$ cat src/rtl/rv64g_pkg.sv
// Shared RV64G core definitions.
//   NUM_REGS   : architectural registers tracked by the scoreboards (32 int + 32 fp)
//   LOCK_CNT_W : default width of a per-register outstanding-writer counter
package rv64g_pkg;
  localparam int NUM_REGS   = 64;
  localparam int LOCK_CNT_W = 2;
endpackage

$ cat src/rtl/reg_lock_counter.sv
// One register's outstanding-writer counter.
//   clk_i/rst_i : clock, synchronous active-high reset
//   inc/dec     : add/remove one writer (both together cancel)
//   flush       : drop all writers; overrides inc/dec
//   sat         : counter is at its maximum value
//   nz          : counter is non-zero (current state)
//   nz_next     : counter will be non-zero after this edge
//   underflow   : single-cycle pulse, release seen while count is 0
module reg_lock_counter
  import rv64g_pkg::*;
#(
  parameter int CNT_W = LOCK_CNT_W
) (
  input  logic clk_i,
  input  logic rst_i,
  input  logic inc,
  input  logic dec,
  input  logic flush,
  output logic sat,
  output logic nz,
  output logic nz_next,
  output logic underflow
);
  logic [CNT_W-1:0] count, count_next;

  always_comb begin
    count_next = count;
    underflow  = 1'b0;
    if (flush) begin
      count_next = '0;
    end else if (inc && !dec) begin
      // Never wraps: the top refuses a set on a saturated, unreleased counter.
      count_next = count + 1'b1;
    end else if (dec && !inc) begin
      if (count != '0) count_next = count - 1'b1;
      else             underflow  = 1'b1;
    end
  end

  always_ff @(posedge clk_i) begin
    if (rst_i) count <= '0;
    else       count <= count_next;
  end

  assign sat     = &count;
  assign nz      = |count;
  assign nz_next = |count_next;
endmodule

$ cat src/rtl/reg_lock_tracker.sv
// Register scoreboard fed by the arbitration grant mask; releases on writeback
// and returns the lock vector to the grant checker.
//   clk_i/rst_i  : clock, synchronous active-high reset
//   set_valid_i  : lock request; set_ready_o gates acceptance
//   set_mask_i   : registers to lock
//   clr_valid_i  : writeback release; clr_mask_i registers to release
//   flush_i      : discard all locks (set/clr in the same cycle ignored)
//   locks_o      : registered lock vector
//   busy_o       : registered, any lock held
//   underflow_o  : sticky, release on an unlocked register
module reg_lock_tracker
  import rv64g_pkg::*;
#(
  parameter int CNT_W = LOCK_CNT_W
) (
  input  logic                clk_i,
  input  logic                rst_i,
  input  logic                set_valid_i,
  output logic                set_ready_o,
  input  logic [NUM_REGS-1:0] set_mask_i,
  input  logic                clr_valid_i,
  input  logic [NUM_REGS-1:0] clr_mask_i,
  input  logic                flush_i,
  output logic [NUM_REGS-1:0] locks_o,
  output logic                busy_o,
  output logic                underflow_o
);
  localparam int NR = NUM_REGS;

  logic [NR-1:0] sat, nz, nz_next, uf, clr_eff, inc, dec;
  logic          set_fire;

  assign clr_eff     = clr_valid_i ? clr_mask_i : '0;
  // A same-cycle release on a saturated register frees the slot it needs.
  assign set_ready_o = ~|(set_mask_i & sat & ~clr_eff);
  assign set_fire    = set_valid_i & set_ready_o;
  assign inc         = set_fire ? set_mask_i : '0;
  assign dec         = clr_eff;

  // x0 never holds a lock and never reports underflow.
  assign sat[0]     = 1'b0;
  assign nz[0]      = 1'b0;
  assign nz_next[0] = 1'b0;
  assign uf[0]      = 1'b0;

  for (genvar r = 1; r < NR; r++) begin : g_cnt
    reg_lock_counter #(.CNT_W(CNT_W)) u_cnt (
      .clk_i     (clk_i),
      .rst_i     (rst_i),
      .inc       (inc[r]),
      .dec       (dec[r]),
      .flush     (flush_i),
      .sat       (sat[r]),
      .nz        (nz[r]),
      .nz_next   (nz_next[r]),
      .underflow (uf[r])
    );
  end

  always_ff @(posedge clk_i) begin
    if (rst_i) begin
      locks_o     <= '0;
      busy_o      <= 1'b0;
      underflow_o <= 1'b0;
    end else begin
      locks_o     <= nz_next;
      busy_o      <= |nz_next;
      underflow_o <= underflow_o | (|uf);
    end
  end

  // Current-state non-zero flags are not needed outside the counters.
  logic unused_nz;
  assign unused_nz = ^nz;
endmodule
$ cat config.mk
export PLATFORM = asap7
export DESIGN_NAME = reg_lock_tracker
export DESIGN_NICKNAME = d
export VERILOG_FILES = /design/src/rtl/rv64g_pkg.sv /design/src/rtl/reg_lock_counter.sv /design/src/rtl/reg_lock_tracker.sv
export SDC_FILE = /design/constraint.sdc
export NUM_CORES = 1
export LEC_CHECK = 0
export ABC_AREA = 0
export BUFFER_PORTS_ARGS = -buffer_cell BUFx4_ASAP7_75t_R
export CAP_MARGIN = 20
export CORE_ASPECT_RATIO = 1.5
export CORE_MARGIN = 2
export CORE_UTILIZATION = 45
export CORNER = TC
export CTS_BUF_LIST = BUFx16f_ASAP7_75t_R
export DETAILED_ROUTE_END_ITERATION = 6
export MAX_ROUTING_LAYER = M5
export PLACE_DENSITY_LB_ADDON = 0.3
export SLEW_MARGIN = 10
export SYNTH_ARGS = -nofsm -noshare
export SYNTH_HDL_FRONTEND = slang
export SYNTH_SLANG_ARGS = --single-unit
$ cat constraint.sdc
# times in ps, capacitances in fF
create_clock -name clk_i -period 740 [get_ports clk_i]
set_input_delay 74 -clock clk_i [delete_from_list [all_inputs] [get_ports clk_i]]
set_output_delay 74 -clock clk_i [all_outputs]
set_load 5 [all_outputs]
Word-level counts from Yosys, hierarchy flattened
Cells that the tools add are included.

Input port bits: 133. Logic and storage cells: 1149. Register bits: 192. Output and inout port bits: 67.

Mux-type cells: 506. Add/subtract/negate cells: 126. Bitwise gates (word level): 5. Reductions and logical operators: 445.

Operators by type and width (number): 2-to-1 mux 2 bit (252); 2-to-1 mux 1 bit (252); bitwise AND 64 bit (2); 2-to-1 mux 64 bit (2); zero test 1 bit (127); adder 2 x 1 -> 2 bit, second input constant (63); logical AND 1 bit (126); AND reduction 2 bit (63); nonzero test 2 bit (63); OR reduction 126 bit (1); OR reduction 2 bit (63); subtractor 2 x 1 -> 2 bit, second input constant (63); inverter 64 bit (1); OR reduction 64 bit (1); OR reduction 63 bit (1); bitwise AND 1 bit (1); OR 1 bit (1).

Longest topological paths before layout
Gate-level depths: netlist (run 1).

Word-level depth: 14. Depth in mapped cells: 16. Mapped depth without buffers: 12.

By module
A second synthesis (run 1) with hierarchy kept.

Cells, all modules: 1986. Area, all modules: 245.104 um2.

Modules (own cells, without submodules): reg_lock_counter (sequential area each 0.583 um2, instances 63, cells an instance 22, area an instance 2.785 um2); reg_lock_tracker (sequential area each 18.954 um2, instances 1, cells an instance 600, area an instance 69.663 um2).

Worst setup path before layout (run 1)
OpenSTA, ideal clock, no wires.

Path kind: in2reg. Start point: input port clr_valid_i. End point: register underflow_o. Required time: 733.2 ps. Setup time: 6.8 ps. Path buffers: 4. Arrival time: 550.4 ps. Setup slack: 182.8 ps. Cell stages on the path: 14. Cell sequence: BUFx6f > BUFx6f > AOI211x1 > AO22x1 > OR5x1 > OR4x1 > BUFx2 > BUFx2 > OA31x2 > AO33x2 > OR5x1 > OR5x1 > OR4x1 > OA211x2.

Cells in the longest elaborated chain, start to end: 14. Elaborated cells on any way between the ends: 450. Classes of those cells: mux (191); bitwise (4); reduce/logical (255).

RTL lines: from (decl) (RTL line reg_lock_tracker.sv:21) `input logic clr_valid_i,`; 2-to-1 mux 64 bit (*) (RTL line reg_lock_tracker.sv:33) `assign clr_eff = clr_valid_i ? clr_mask_i : '0;`; inverter 64 bit (RTL line reg_lock_tracker.sv:35) `assign set_ready_o = ~|(set_mask_i & sat & ~clr_eff);`; bitwise AND 64 bit (RTL line reg_lock_tracker.sv:35); OR reduction 64 bit (RTL line reg_lock_tracker.sv:35); zero test 1 bit (RTL line reg_lock_tracker.sv:35); bitwise AND 1 bit (RTL line reg_lock_tracker.sv:36) `assign set_fire = set_valid_i & set_ready_o;`; 2-to-1 mux 64 bit (RTL line reg_lock_tracker.sv:37) `assign inc = set_fire ? set_mask_i : '0;`; zero test 1 bit (RTL line reg_lock_counter.sv:34) `end else if (dec && !inc) begin`; logical AND 1 bit (RTL line reg_lock_counter.sv:34); 2-to-1 mux 1 bit (RTL line reg_lock_counter.sv:34); 2-to-1 mux 1 bit (RTL line reg_lock_counter.sv:31) `end else if (inc && !dec) begin`; 2-to-1 mux 1 bit (RTL line reg_lock_counter.sv:29) `if (flush) begin`; OR reduction 63 bit (*) (RTL line reg_lock_tracker.sv:68) `underflow_o <= underflow_o | (|uf);`; OR 1 bit (*) (RTL line reg_lock_tracker.sv:68); to (signal assigned) (RTL line reg_lock_tracker.sv:68); to (decl) (RTL line reg_lock_tracker.sv:26) `output logic underflow_o`.

Mark *: on every way between the ends. The rest lies on a longest branch, timed or not. A chain may end at the register's enable or synchronous reset.

Worst setup path in the final report (run 1)
Same ends and word-level chain as after synthesis.

==> results.py, run 1 <==
metrics = {
    "clock_tree": {
        "root_buffer": "BUFx16f",
        "ctsLongestPathBuffers": 2,
        "cts_resized": 0,
        "htreeDepth": 4,
        "clk_latency_ps": 66,
        "cts_made_buffers": 17,
        "cts_tree": "built",
        "post-cts-setup-buffers": 0,
        "clk_pin_slew_ps": 14,
        "cts.sink_count": 191,
        "postCtsHoldBufs": 0,
    },
    "synth": {
        "synthCells": 1806,
        "synth-seq-area-share": 0.261,
        "yosys_warnings": 1,
        "syn_area_per_cell_um2": 0.118,
        "synth_area_leaders": "DFFHQNx1, AOI211x1, NAND2x1",
        "yosysTopAreaCell": "DFFHQNx1",
        "yosys.area_share.simple": 0.378,
        "synth_compound_gate_area_share": 0.270,
        "synth_comb_area_leader": "simple AND/OR/NAND/NOR gates",
        "synth_xor_area_frac": 0.00301,
        "syn_nets": 1939,
        "netlist_area_um2": 213,
        "synth.top_cell.area_share": 0.261,
        "ys_seq_elements": 191,
        "synthAdderAreaFrac": 0,
        "yosysUniqueCellTypes": 38,
    },
    "drt": {
        "wl_mm": 6.98,
        "ant_nets": 0,
        "drt_pass1_iterations": 4,
        "vias": 18800,
        "wire_per_inst_um": 3.25,
        "drt-initial-drc-count": 583,
        "via_per_inst": 8.79,
        "drc": 0,
    },
    "setup_path": {
        "cp_num_buf_inv": 4,
        "cpMaxStageDelayCell": "OR4x1",
        "required_ps": 792,
        "arrival_ps": 697,
        "critPathMaxStageDelay_ps": 57,
        "end_kind": "flip-flop",
        "worst_r2r_path_depth": 12,
        "crit_type": "primary input to flip-flop",
        "worst-path-max-fanout": 43,
        "cpMostUsedCell": "OR5x1",
        "critPathTopFamily": "simple AND/OR/NAND/NOR gates",
        "worst_setup_path_start_kind": "primary input",
        "cp_num_cells": 14,
        "worstPathCellList": "BUFx4 -> BUFx10 -> AOI211x1 -> AO22x1 -> OR5x1 -> OR4x1 -> BUFx6f -> BUFx3 -> OA31x2 -> AO33x2 -> OR5x1 -> OR5x1 -> OR4x1 -> OA211x2",
    },
    "floorplan": {
        "die_h_um": 30.7,
        "core_area_um2": 469,
        "die_area_um2": 668,
        "start_util": 0.455,
        "placementRows": 98,
        "die_w_um": 21.8,
        "ios": 200,
    },
    "cells_and_area": {
        "synthToLayoutAreaGrowth_pct": 13.0,
        "antenna_cells": 0,
        "finalNetCount": 2068,
        "drive_gt1_frac": 0.302,
        "final_common_cell": "INVx1",
        "mostFrequentLayoutCells": "INVx1, BUFx4, DFFHQNx1",
    },
    "timing": {
        "worstMarginPinSlew_ps": 222,
        "final-hold-violation-count": 0,
        "setup_tns_ps": 0,
        "slew_viol_final": 0,
        "setup_viol": 0,
        "fmax_ghz": 1.55,
        "skew_ps": 8.49,
        "fin_crit_sh": 0.872,
        "rsz0062_at_grt": "false",
        "slew_headroom": 0.307,
        "period_minus_slack_ps": 645,
    },
    "grt": {
        "grt_pass1_vias": 16500,
        "globalRouteTotalUtil": 0.158,
        "globalRouteOverflowTotal": 0,
        "grt_first_pass_wirelength_mm": 9.90,
        "grt_max_degree": 136,
    },
    "power": {
        "cellLeakagePower_nw": 222,
        "power.switching_uw": 238,
        "max-vdd-ir-drop_v": 0.00221,
        "seqPwrFrac": 0.401,
        "powerDensity_mw_per_mm2": 3360,
        "intPower_uw": 571,
        "clock_power_share": 0.395,
        "finalPower_uw": 809,
        "switching_share": 0.294,
        "p_comb_frac": 0.204,
    },
    "worst_hold_path": {
        "min_delay_path_depth": 2,
        "worstHoldPathType": "primary input to flip-flop",
    },
    "job": {
        "cap_violations": 0,
    },
    "outcome": {
        "status": "completed",
    },
    "place": {
        "routabilityCongestion": 0.720,
        "numPortBuffers": 196,
        "hpwl_mm": 5.41,
    },
}
-- metal layers --
layer | up-vias | GRT usage | routed length (um)
M7 | - | - | 0
M6 | 0 | - | 0
M5 | 0 | 0.0612 | 531
M4 | 238 | 0.0359 | 852
M3 | 1586 | 0.246 | 3350
M2 | 10100 | 0.247 | 2240
M1 | 6912 | - | -
-- Yosys cell counts --
cell type / number
DFFHQNx1: 191
BUFx3: 4
OA22x2: 1
AO32x1: 33
AO221x1: 13
AOI22x1: 24
NAND2x1: 132
AO33x2: 16
OR2x2: 69
INVx1: 232
OR4x1: 110
OR3x1: 101
NOR3x1: 11
AO22x1: 23
OA21x2: 35
OA211x2: 38
AO31x2: 2
NAND3x1: 12
AOI221x1: 10
XNOR2x2: 3
OAI22x1: 1
AND3x1: 78
OAI21x1: 25
NOR2x1: 57
XOR2x2: 1
AO211x2: 3
AO21x1: 57
AOI211x1: 68
TIELOx1: 1
OA221x2: 1
AND2x2: 127
AND5x1: 23
BUFx2: 107
OR5x1: 55
AND4x1: 71
BUFx6f: 3
OA31x2: 35
AOI21x1: 33
-- final timing paths --
kind | to | slack (ps) | startpoint
hold / removal | g_cnt[40].u_cnt.count[1] | 56 | rst_i
setup / recovery | underflow_o | 95 | clr_valid_i
hold reg to reg | g_cnt[9].u_cnt.count[1] | 82 | g_cnt[9].u_cnt.count[0]
setup reg to reg | underflow_o | 133 | g_cnt[45].u_cnt.count[0]
-- cell type report --
class	count	area, um2
multi-input cells	1268	139
flip-flops and latches	191	55.7
fillers	2389	228
repair buffers	224	23.2
clock buffers	19	6.09
clock inverters	13	1.25
inverters	232	10.2
tie cells	1	0.0437
well taps	196	5.72
-- worst reg2reg max path, stage by stage (launching register included) --
cell,delay [ps]
DFFHQNx1,75
AOI211x1,27
AO22x1,41
OR5x1,53
OR4x1,62
BUFx6f,40
BUFx3,51
OA31x2,33
AO33x2,45
OR5x1,47
OR5x1,50
OR4x1,42
OA211x2,33
-- through the flow --
step                      instance area [um2]   util  hold slack, ps  instances  worst slack [ps]
after floorplan                           213      -            74.8       1806               183
final                                     241  0.514            55.8       2144              95.0
after detailed placement                  234  0.499            81.8       2112              59.6
after global routing                      241  0.514            54.5       2144              99.0
after CTS                                 241  0.514            50.0       2144               123
after global placement                    234  0.499            80.7       2112              60.8
-- registers in the layout (all words and copies together), names as in the netlist --
name,flops
g_cnt.u_cnt.count,126
underflow_o,1
busy_o,1
locks_o,63
-- cell families after synthesis --
family | count (synthesis)
AND/OR/NAND/NOR | 846
buffers and inverters | 346
other | 1
flip-flops | 191
XOR/XNOR | 4
AO/OA/AOI/OAI | 418
-- power by group through the flow --
stage	Sequential, mW	Combinational, mW	Clock [mW]
after global placement	0.333	0.161	0
after global routing	0.324	0.170	0.329
after floorplan	0.332	0.114	0
after CTS	0.325	0.164	0.321
final	0.325	0.165	0.319
after detailed placement	0.334	0.163	0
No activity file was read; power rests on OpenSTA's default activity.
==> run 2, diff against run 1 <==
--- a/config.mk
+++ b/config.mk
@@ -5,7 +5,7 @@
 export SDC_FILE = /design/constraint.sdc
 export NUM_CORES = 1
 export LEC_CHECK = 0
-export ABC_AREA = 0
+export ABC_AREA = 1
 export BUFFER_PORTS_ARGS = -buffer_cell BUFx4_ASAP7_75t_R
 export CAP_MARGIN = 20
 export CORE_ASPECT_RATIO = 1.5
==> results.py, run 2 <==
metrics = {
    "outcome": {
        "status": "completed",
    },
    "grt": {
        "grt_pass1_vias": 16400,
        "globalRouteOverflowTotal": 0,
        "grt_max_degree": 83,
        "m2_usage": 0.193,
        "use_m3": 0.213,
        "grt_busiest_layer": "M3",
        "grt_use_m4": 0.0250,
        "globalRouteTotalUtil": 0.126,
        "grt_first_pass_wirelength_mm": 8.78,
    },
    "timing": {
        "fin_crit_sh": 0.904,
        "worstMarginPinSlew_ps": 257,
        "period_minus_slack_ps": 669,
        "setup_tns_ps": 0,
        "slew_viol_final": 0,
        "fmax_ghz": 1.49,
        "final-hold-violation-count": 0,
        "final.setup.worst_slack_ps": 70.9,
        "rsz0062_at_grt": "false",
        "skew_ps": 7.53,
        "slew_headroom": 0.196,
        "setup_viol": 0,
    },
    "place": {
        "routabilityCongestion": 0.672,
        "hpwl_mm": 4.73,
        "place_worst_setup_slack_ps": 70.7,
        "numPortBuffers": 196,
    },
    "floorplan": {
        "ios": 200,
        "die_h_um": 32.0,
        "start_util": 0.455,
        "placementRows": 103,
        "die_area_um2": 727,
        "core_area_um2": 518,
        "die_w_um": 22.7,
    },
    "synth": {
        "yosys-top-cells-count": "INVx1, NOR2x1, NAND2x1",
        "synth.top_cell.area_share": 0.236,
        "syn_nets": 2240,
        "synthArstFlopShare": 0,
        "ys_seq_elements": 191,
        "synthFlopType": "DFFHQNx1",
        "netlist_area_um2": 236,
        "yosys_warnings": 1,
        "syn_area_per_cell_um2": 0.112,
        "yosysUniqueCellTypes": 34,
        "synthCells": 2107,
        "yosysTopAreaCell": "DFFHQNx1",
        "synth_most_common_cell": "INVx1",
        "synth_area_leaders": "DFFHQNx1, NOR2x1, OAI21x1",
        "synth-seq-area-share": 0.236,
    },
    "cells_and_area": {
        "antenna_cells": 0,
        "synthToLayoutAreaGrowth_pct": 11.7,
        "top_register": "g_cnt.u_cnt.count",
        "largest_reg_flops": 126,
        "largestRegisters": "g_cnt.u_cnt.count (126), locks_o (63)",
        "mostFrequentLayoutCells": "INVx1, NOR2x1, NAND2x1",
        "seqCellArea_um2": 55.7,
        "fillers": 2811,
        "drive_gt1_frac": 0.189,
        "finalNetCount": 2381,
        "multiInputGateArea_um2": 157,
        "final_common_cell": "INVx1",
    },
    "setup_path": {
        "worstPathCellList": "BUFx4 -> BUFx6f -> BUFx3 -> AOI21x1 -> NAND2x1 -> NAND2x1 -> NOR2x1 -> NAND2x1 -> NOR2x1 -> NAND2x2 -> NOR3x1 -> BUFx24 -> NAND3x1 -> AOI21x1 -> OAI21x1 -> NOR2x1 -> NAND2x1 -> NOR2x1 -> NAND2x1 -> NOR2x1 -> AOI21x1",
        "worst-path-max-fanout": 82,
        "required_ps": 780,
        "crit_type": "primary input to flip-flop",
        "cpMaxStageDelayCell": "NAND3x1",
        "arrival_ps": 709,
        "critPathMaxStageDelay_ps": 64,
        "end_kind": "flip-flop",
        "worst_setup_path_start_kind": "primary input",
    },
    "clock_tree": {
        "postCtsHoldBufs": 0,
        "root_buffer": "BUFx16f",
        "cts_made_buffers": 17,
        "cts_resized": 0,
        "cts_tree": "built",
        "post-cts-setup-buffers": 0,
        "htreeDepth": 4,
        "cts.sink_count": 191,
        "clk_pin_slew_ps": 14,
        "clk_latency_ps": 65,
        "ctsLongestPathBuffers": 2,
    },
    "drt": {
        "drt_pass1_iterations": 4,
        "ant_nets": 0,
        "vias": 17300,
        "wire_per_inst_um": 2.36,
        "via_per_inst": 6.99,
        "drt-initial-drc-count": 235,
        "wl_mm": 5.81,
        "drc": 0,
    },
    "job": {
        "cap_violations": 0,
    },
    "power": {
        "cellLeakagePower_nw": 224,
        "powerDensity_mw_per_mm2": 3310,
        "max-vdd-ir-drop_v": 0.00259,
    },
    "worst_hold_path": {
        "worstHoldPathType": "flip-flop to flip-flop",
    },
}
run 2: critical path: cells and delay by family:
kind | cells | cell delay, ps
AND/OR/NAND/NOR | 13 | 266
buffers and inverters | 4 | 181
AO/OA/AOI/OAI | 4 | 82
run 2: final timing paths:
path | start | endpoint | slack (ps) | cells past startpoint
setup / recovery | clr_valid_i | busy_o | 71 | 21
hold / removal | underflow_o | underflow_o | 54 | 1
setup reg to reg | g_cnt[20].u_cnt.count[0] | busy_o | 141 | 18
hold reg to reg | underflow_o | underflow_o | 54 | 1
run 2: logic make-up after synthesis:
kind of cell	share of synthesized area
other	0.000186
DFF	0.236
buffers and inverters	0.0979
xor gates and xnor gates	0.0157
and+or+nand+nor	0.386
AOI/OAI and AO/OA	0.264
run 2: layer usage:
metal / vias to the layer above / routed length [um] / part of all wire
M1: 6943 / - / -
M2: 9375 / 1980 / 0.34
M3: 792 / 3060 / 0.53
M4: 143 / 509 / 0.088
M5: 0 / 257 / 0.044
M6: 0 / 0 / 0
M7: - / 0 / 0
run 2: area by class of cell:
class,count,area share
repair buffers,216,0.0860
tie cells,1,0.000166
well taps,206,0.0228
clock inverters,13,0.00465
multi-input cells,1489,0.596
inverters,332,0.0553
flip-flops and latches,191,0.212
clock buffers,19,0.0232
run 2: where the power goes:
| group | internal, mW | switching, mW |
|---|---|---|
| clock network | 0.183 | 0.136 |
| logic | 0.0804 | 0.142 |
| registers | 0.321 | 0.00963 |
| total | 0.584 | 0.288 |
run 2: metrics by stage:
stage | std cells | cell area [um2] | util | hold WS [ps] | power, mW
2_1_floorplan | 2107 | 236 | - | 51.9 | 0.510
3_3_place_gp | 2435 | 256 | 0.494 | 54.4 | 0.560
3_5_place_dp | 2435 | 256 | 0.494 | 54.4 | 0.562
4_1_cts | 2467 | 263 | 0.508 | 54.5 | 0.876
5_1_grt | 2467 | 263 | 0.508 | 55.9 | 0.893
6_report | 2467 | 263 | 0.508 | 53.9 | 0.872
==> run 3, diff against run 2 <==
--- a/config.mk
+++ b/config.mk
@@ -10,7 +10,7 @@
 export CAP_MARGIN = 20
 export CORE_ASPECT_RATIO = 1.5
 export CORE_MARGIN = 2
-export CORE_UTILIZATION = 45
+export CORE_UTILIZATION = 55
 export CORNER = TC
 export CTS_BUF_LIST = BUFx16f_ASAP7_75t_R
 export DETAILED_ROUTE_END_ITERATION = 6
==> results.py, run 3 (synthesis gave the netlist of run 2 again) <==
metrics = {
    "outcome": {
        "status": "completed",
    },
    "clock_tree": {
        "cts_tree": "built",
        "post-cts-setup-buffers": 0,
        "htreeDepth": 4,
        "cts_resized": 0,
        "cts_made_buffers": 17,
        "clk_latency_ps": 65,
        "cts.sink_count": 191,
        "clk_pin_slew_ps": 16,
        "root_buffer": "BUFx16f",
        "postCtsHoldBufs": 0,
        "ctsLongestPathBuffers": 2,
    },
    "timing": {
        "slew_headroom": 0.373,
        "period_minus_slack_ps": 644,
        "hold_ws_ps": 51.6,
        "slew_viol_final": 0,
        "setup_viol": 0,
        "worstMarginPinSlew_ps": 201,
        "rsz0062_at_grt": "false",
        "fmax_ghz": 1.55,
        "fin_crit_sh": 0.870,
        "final.setup.worst_slack_ps": 96.2,
        "final-hold-violation-count": 0,
        "setup_tns_ps": 0,
        "skew_ps": 7.99,
    },
    "grt": {
        "globalRouteTotalUtil": 0.142,
        "grt_max_degree": 67,
        "grt_pass1_vias": 16400,
        "grt_first_pass_wirelength_mm": 8.51,
        "globalRouteOverflowTotal": 0,
    },
    "setup_path": {
        "worst_setup_path_start_kind": "primary input",
        "worst-path-max-fanout": 56,
        "r2r_start": "g_cnt[15].u_cnt.count[0]",
        "end_kind": "flip-flop",
        "arrival_ps": 682,
        "required_ps": 778,
        "crit_start": "clr_valid_i",
        "crit_type": "primary input to flip-flop",
    },
    "place": {
        "dp.cells": 2417,
        "routabilityCongestion": 0.662,
        "place_worst_setup_slack_ps": 76.2,
        "numPortBuffers": 196,
        "placed_cell_area_um2": 255,
        "hpwl_mm": 4.53,
    },
    "cells_and_area": {
        "finalNetCount": 2385,
        "stdcell_area_um2": 264,
        "largestRegisters": "g_cnt.u_cnt.count (126), locks_o (63)",
        "instances_no_fill": 2451,
        "top_register": "g_cnt.u_cnt.count",
        "largest_reg_flops": 126,
        "post-route-util": 0.624,
        "drive_gt1_frac": 0.192,
        "mostFrequentLayoutCells": "INVx1, NOR2x1, NAND2x1",
        "antenna_cells": 0,
        "synthToLayoutAreaGrowth_pct": 12.0,
        "final_common_cell": "INVx1",
    },
    "power": {
        "finalPower_uw": 884,
        "max-vdd-ir-drop_v": 0.00237,
        "powerDensity_mw_per_mm2": 3350,
        "cellLeakagePower_nw": 225,
    },
    "drt": {
        "ant_nets": 0,
        "wl_mm": 5.54,
        "via_per_inst": 7.00,
        "vias": 17200,
        "drt_pass1_iterations": 4,
        "drc": 0,
        "drt-initial-drc-count": 248,
        "wire_per_inst_um": 2.26,
    },
    "floorplan": {
        "die_h_um": 29.4,
        "core_area_um2": 423,
        "placementRows": 93,
        "start_util": 0.557,
        "ios": 200,
        "die_area_um2": 614,
        "die_w_um": 20.9,
    },
    "worst_hold_path": {
        "hold_path.startpoint": "rst_i",
        "worstHoldPathType": "primary input to flip-flop",
    },
    "job": {
        "cap_violations": 0,
    },
}
[run 3: cell count changes in the layout (fill, tap and decap cells not counted), sizes merged]
cell and delta:
BUF +4, CKINVDC +2, INV -2
[run 3: worst paths after layout]
check	end	slack, ps	cells past startpoint
setup reg to reg	busy_o	152	20
setup / recovery	busy_o	96	22
hold / removal	locks_o[61]	52	2
hold reg to reg	underflow_o	62	1
[run 3: layer usage]
layer	routed length (um)	vias up	track usage	share of wire
M5	301	0	0.0406	0.054
M3	2880	808	0.238	0.52
M6	0	0	-	0
M4	530	148	0.0291	0.096
M1	-	6951	-	-
M2	1830	9257	0.220	0.33
M7	0	-	-	0
[run 3: power by group]
group          leakage [nW]  total (mW)  internal (mW)  switching (mW)
registers              42.2       0.330          0.320         0.00959
clock network          11.5       0.331          0.187           0.145
logic                   172       0.223         0.0812           0.142
total                   225       0.884          0.588           0.296
[run 3: area by class of cell]
class | count | area, um2
multi-input combinational | 1489 | 157
clock buffer | 19 | 6.09
inverter | 332 | 14.6
sequential | 191 | 55.7
tap | 186 | 5.42
tie | 1 | 0.0437
clock inverter | 13 | 2.03
timing repair buffer | 220 | 23.3
fill | 2245 | 159
[run 3: critical path, stage by stage]
cell and delay, ps:
BUFx4 50, BUFx6f 46, NAND2x1 36, NAND3x1 20, NAND2x1 16, NOR2x1 15
NAND2x1 15, NOR2x1 12, NAND2x1 27, NOR3x1 25, BUFx6f 27, BUFx10 33
AOI21x1 50, AND2x2 32, OAI21x1 14, OAI21x1 22, NOR2x1 17, NAND2x1 19
NOR2x1 17, NAND2x1 16, NOR2x1 16, AOI21x1 12
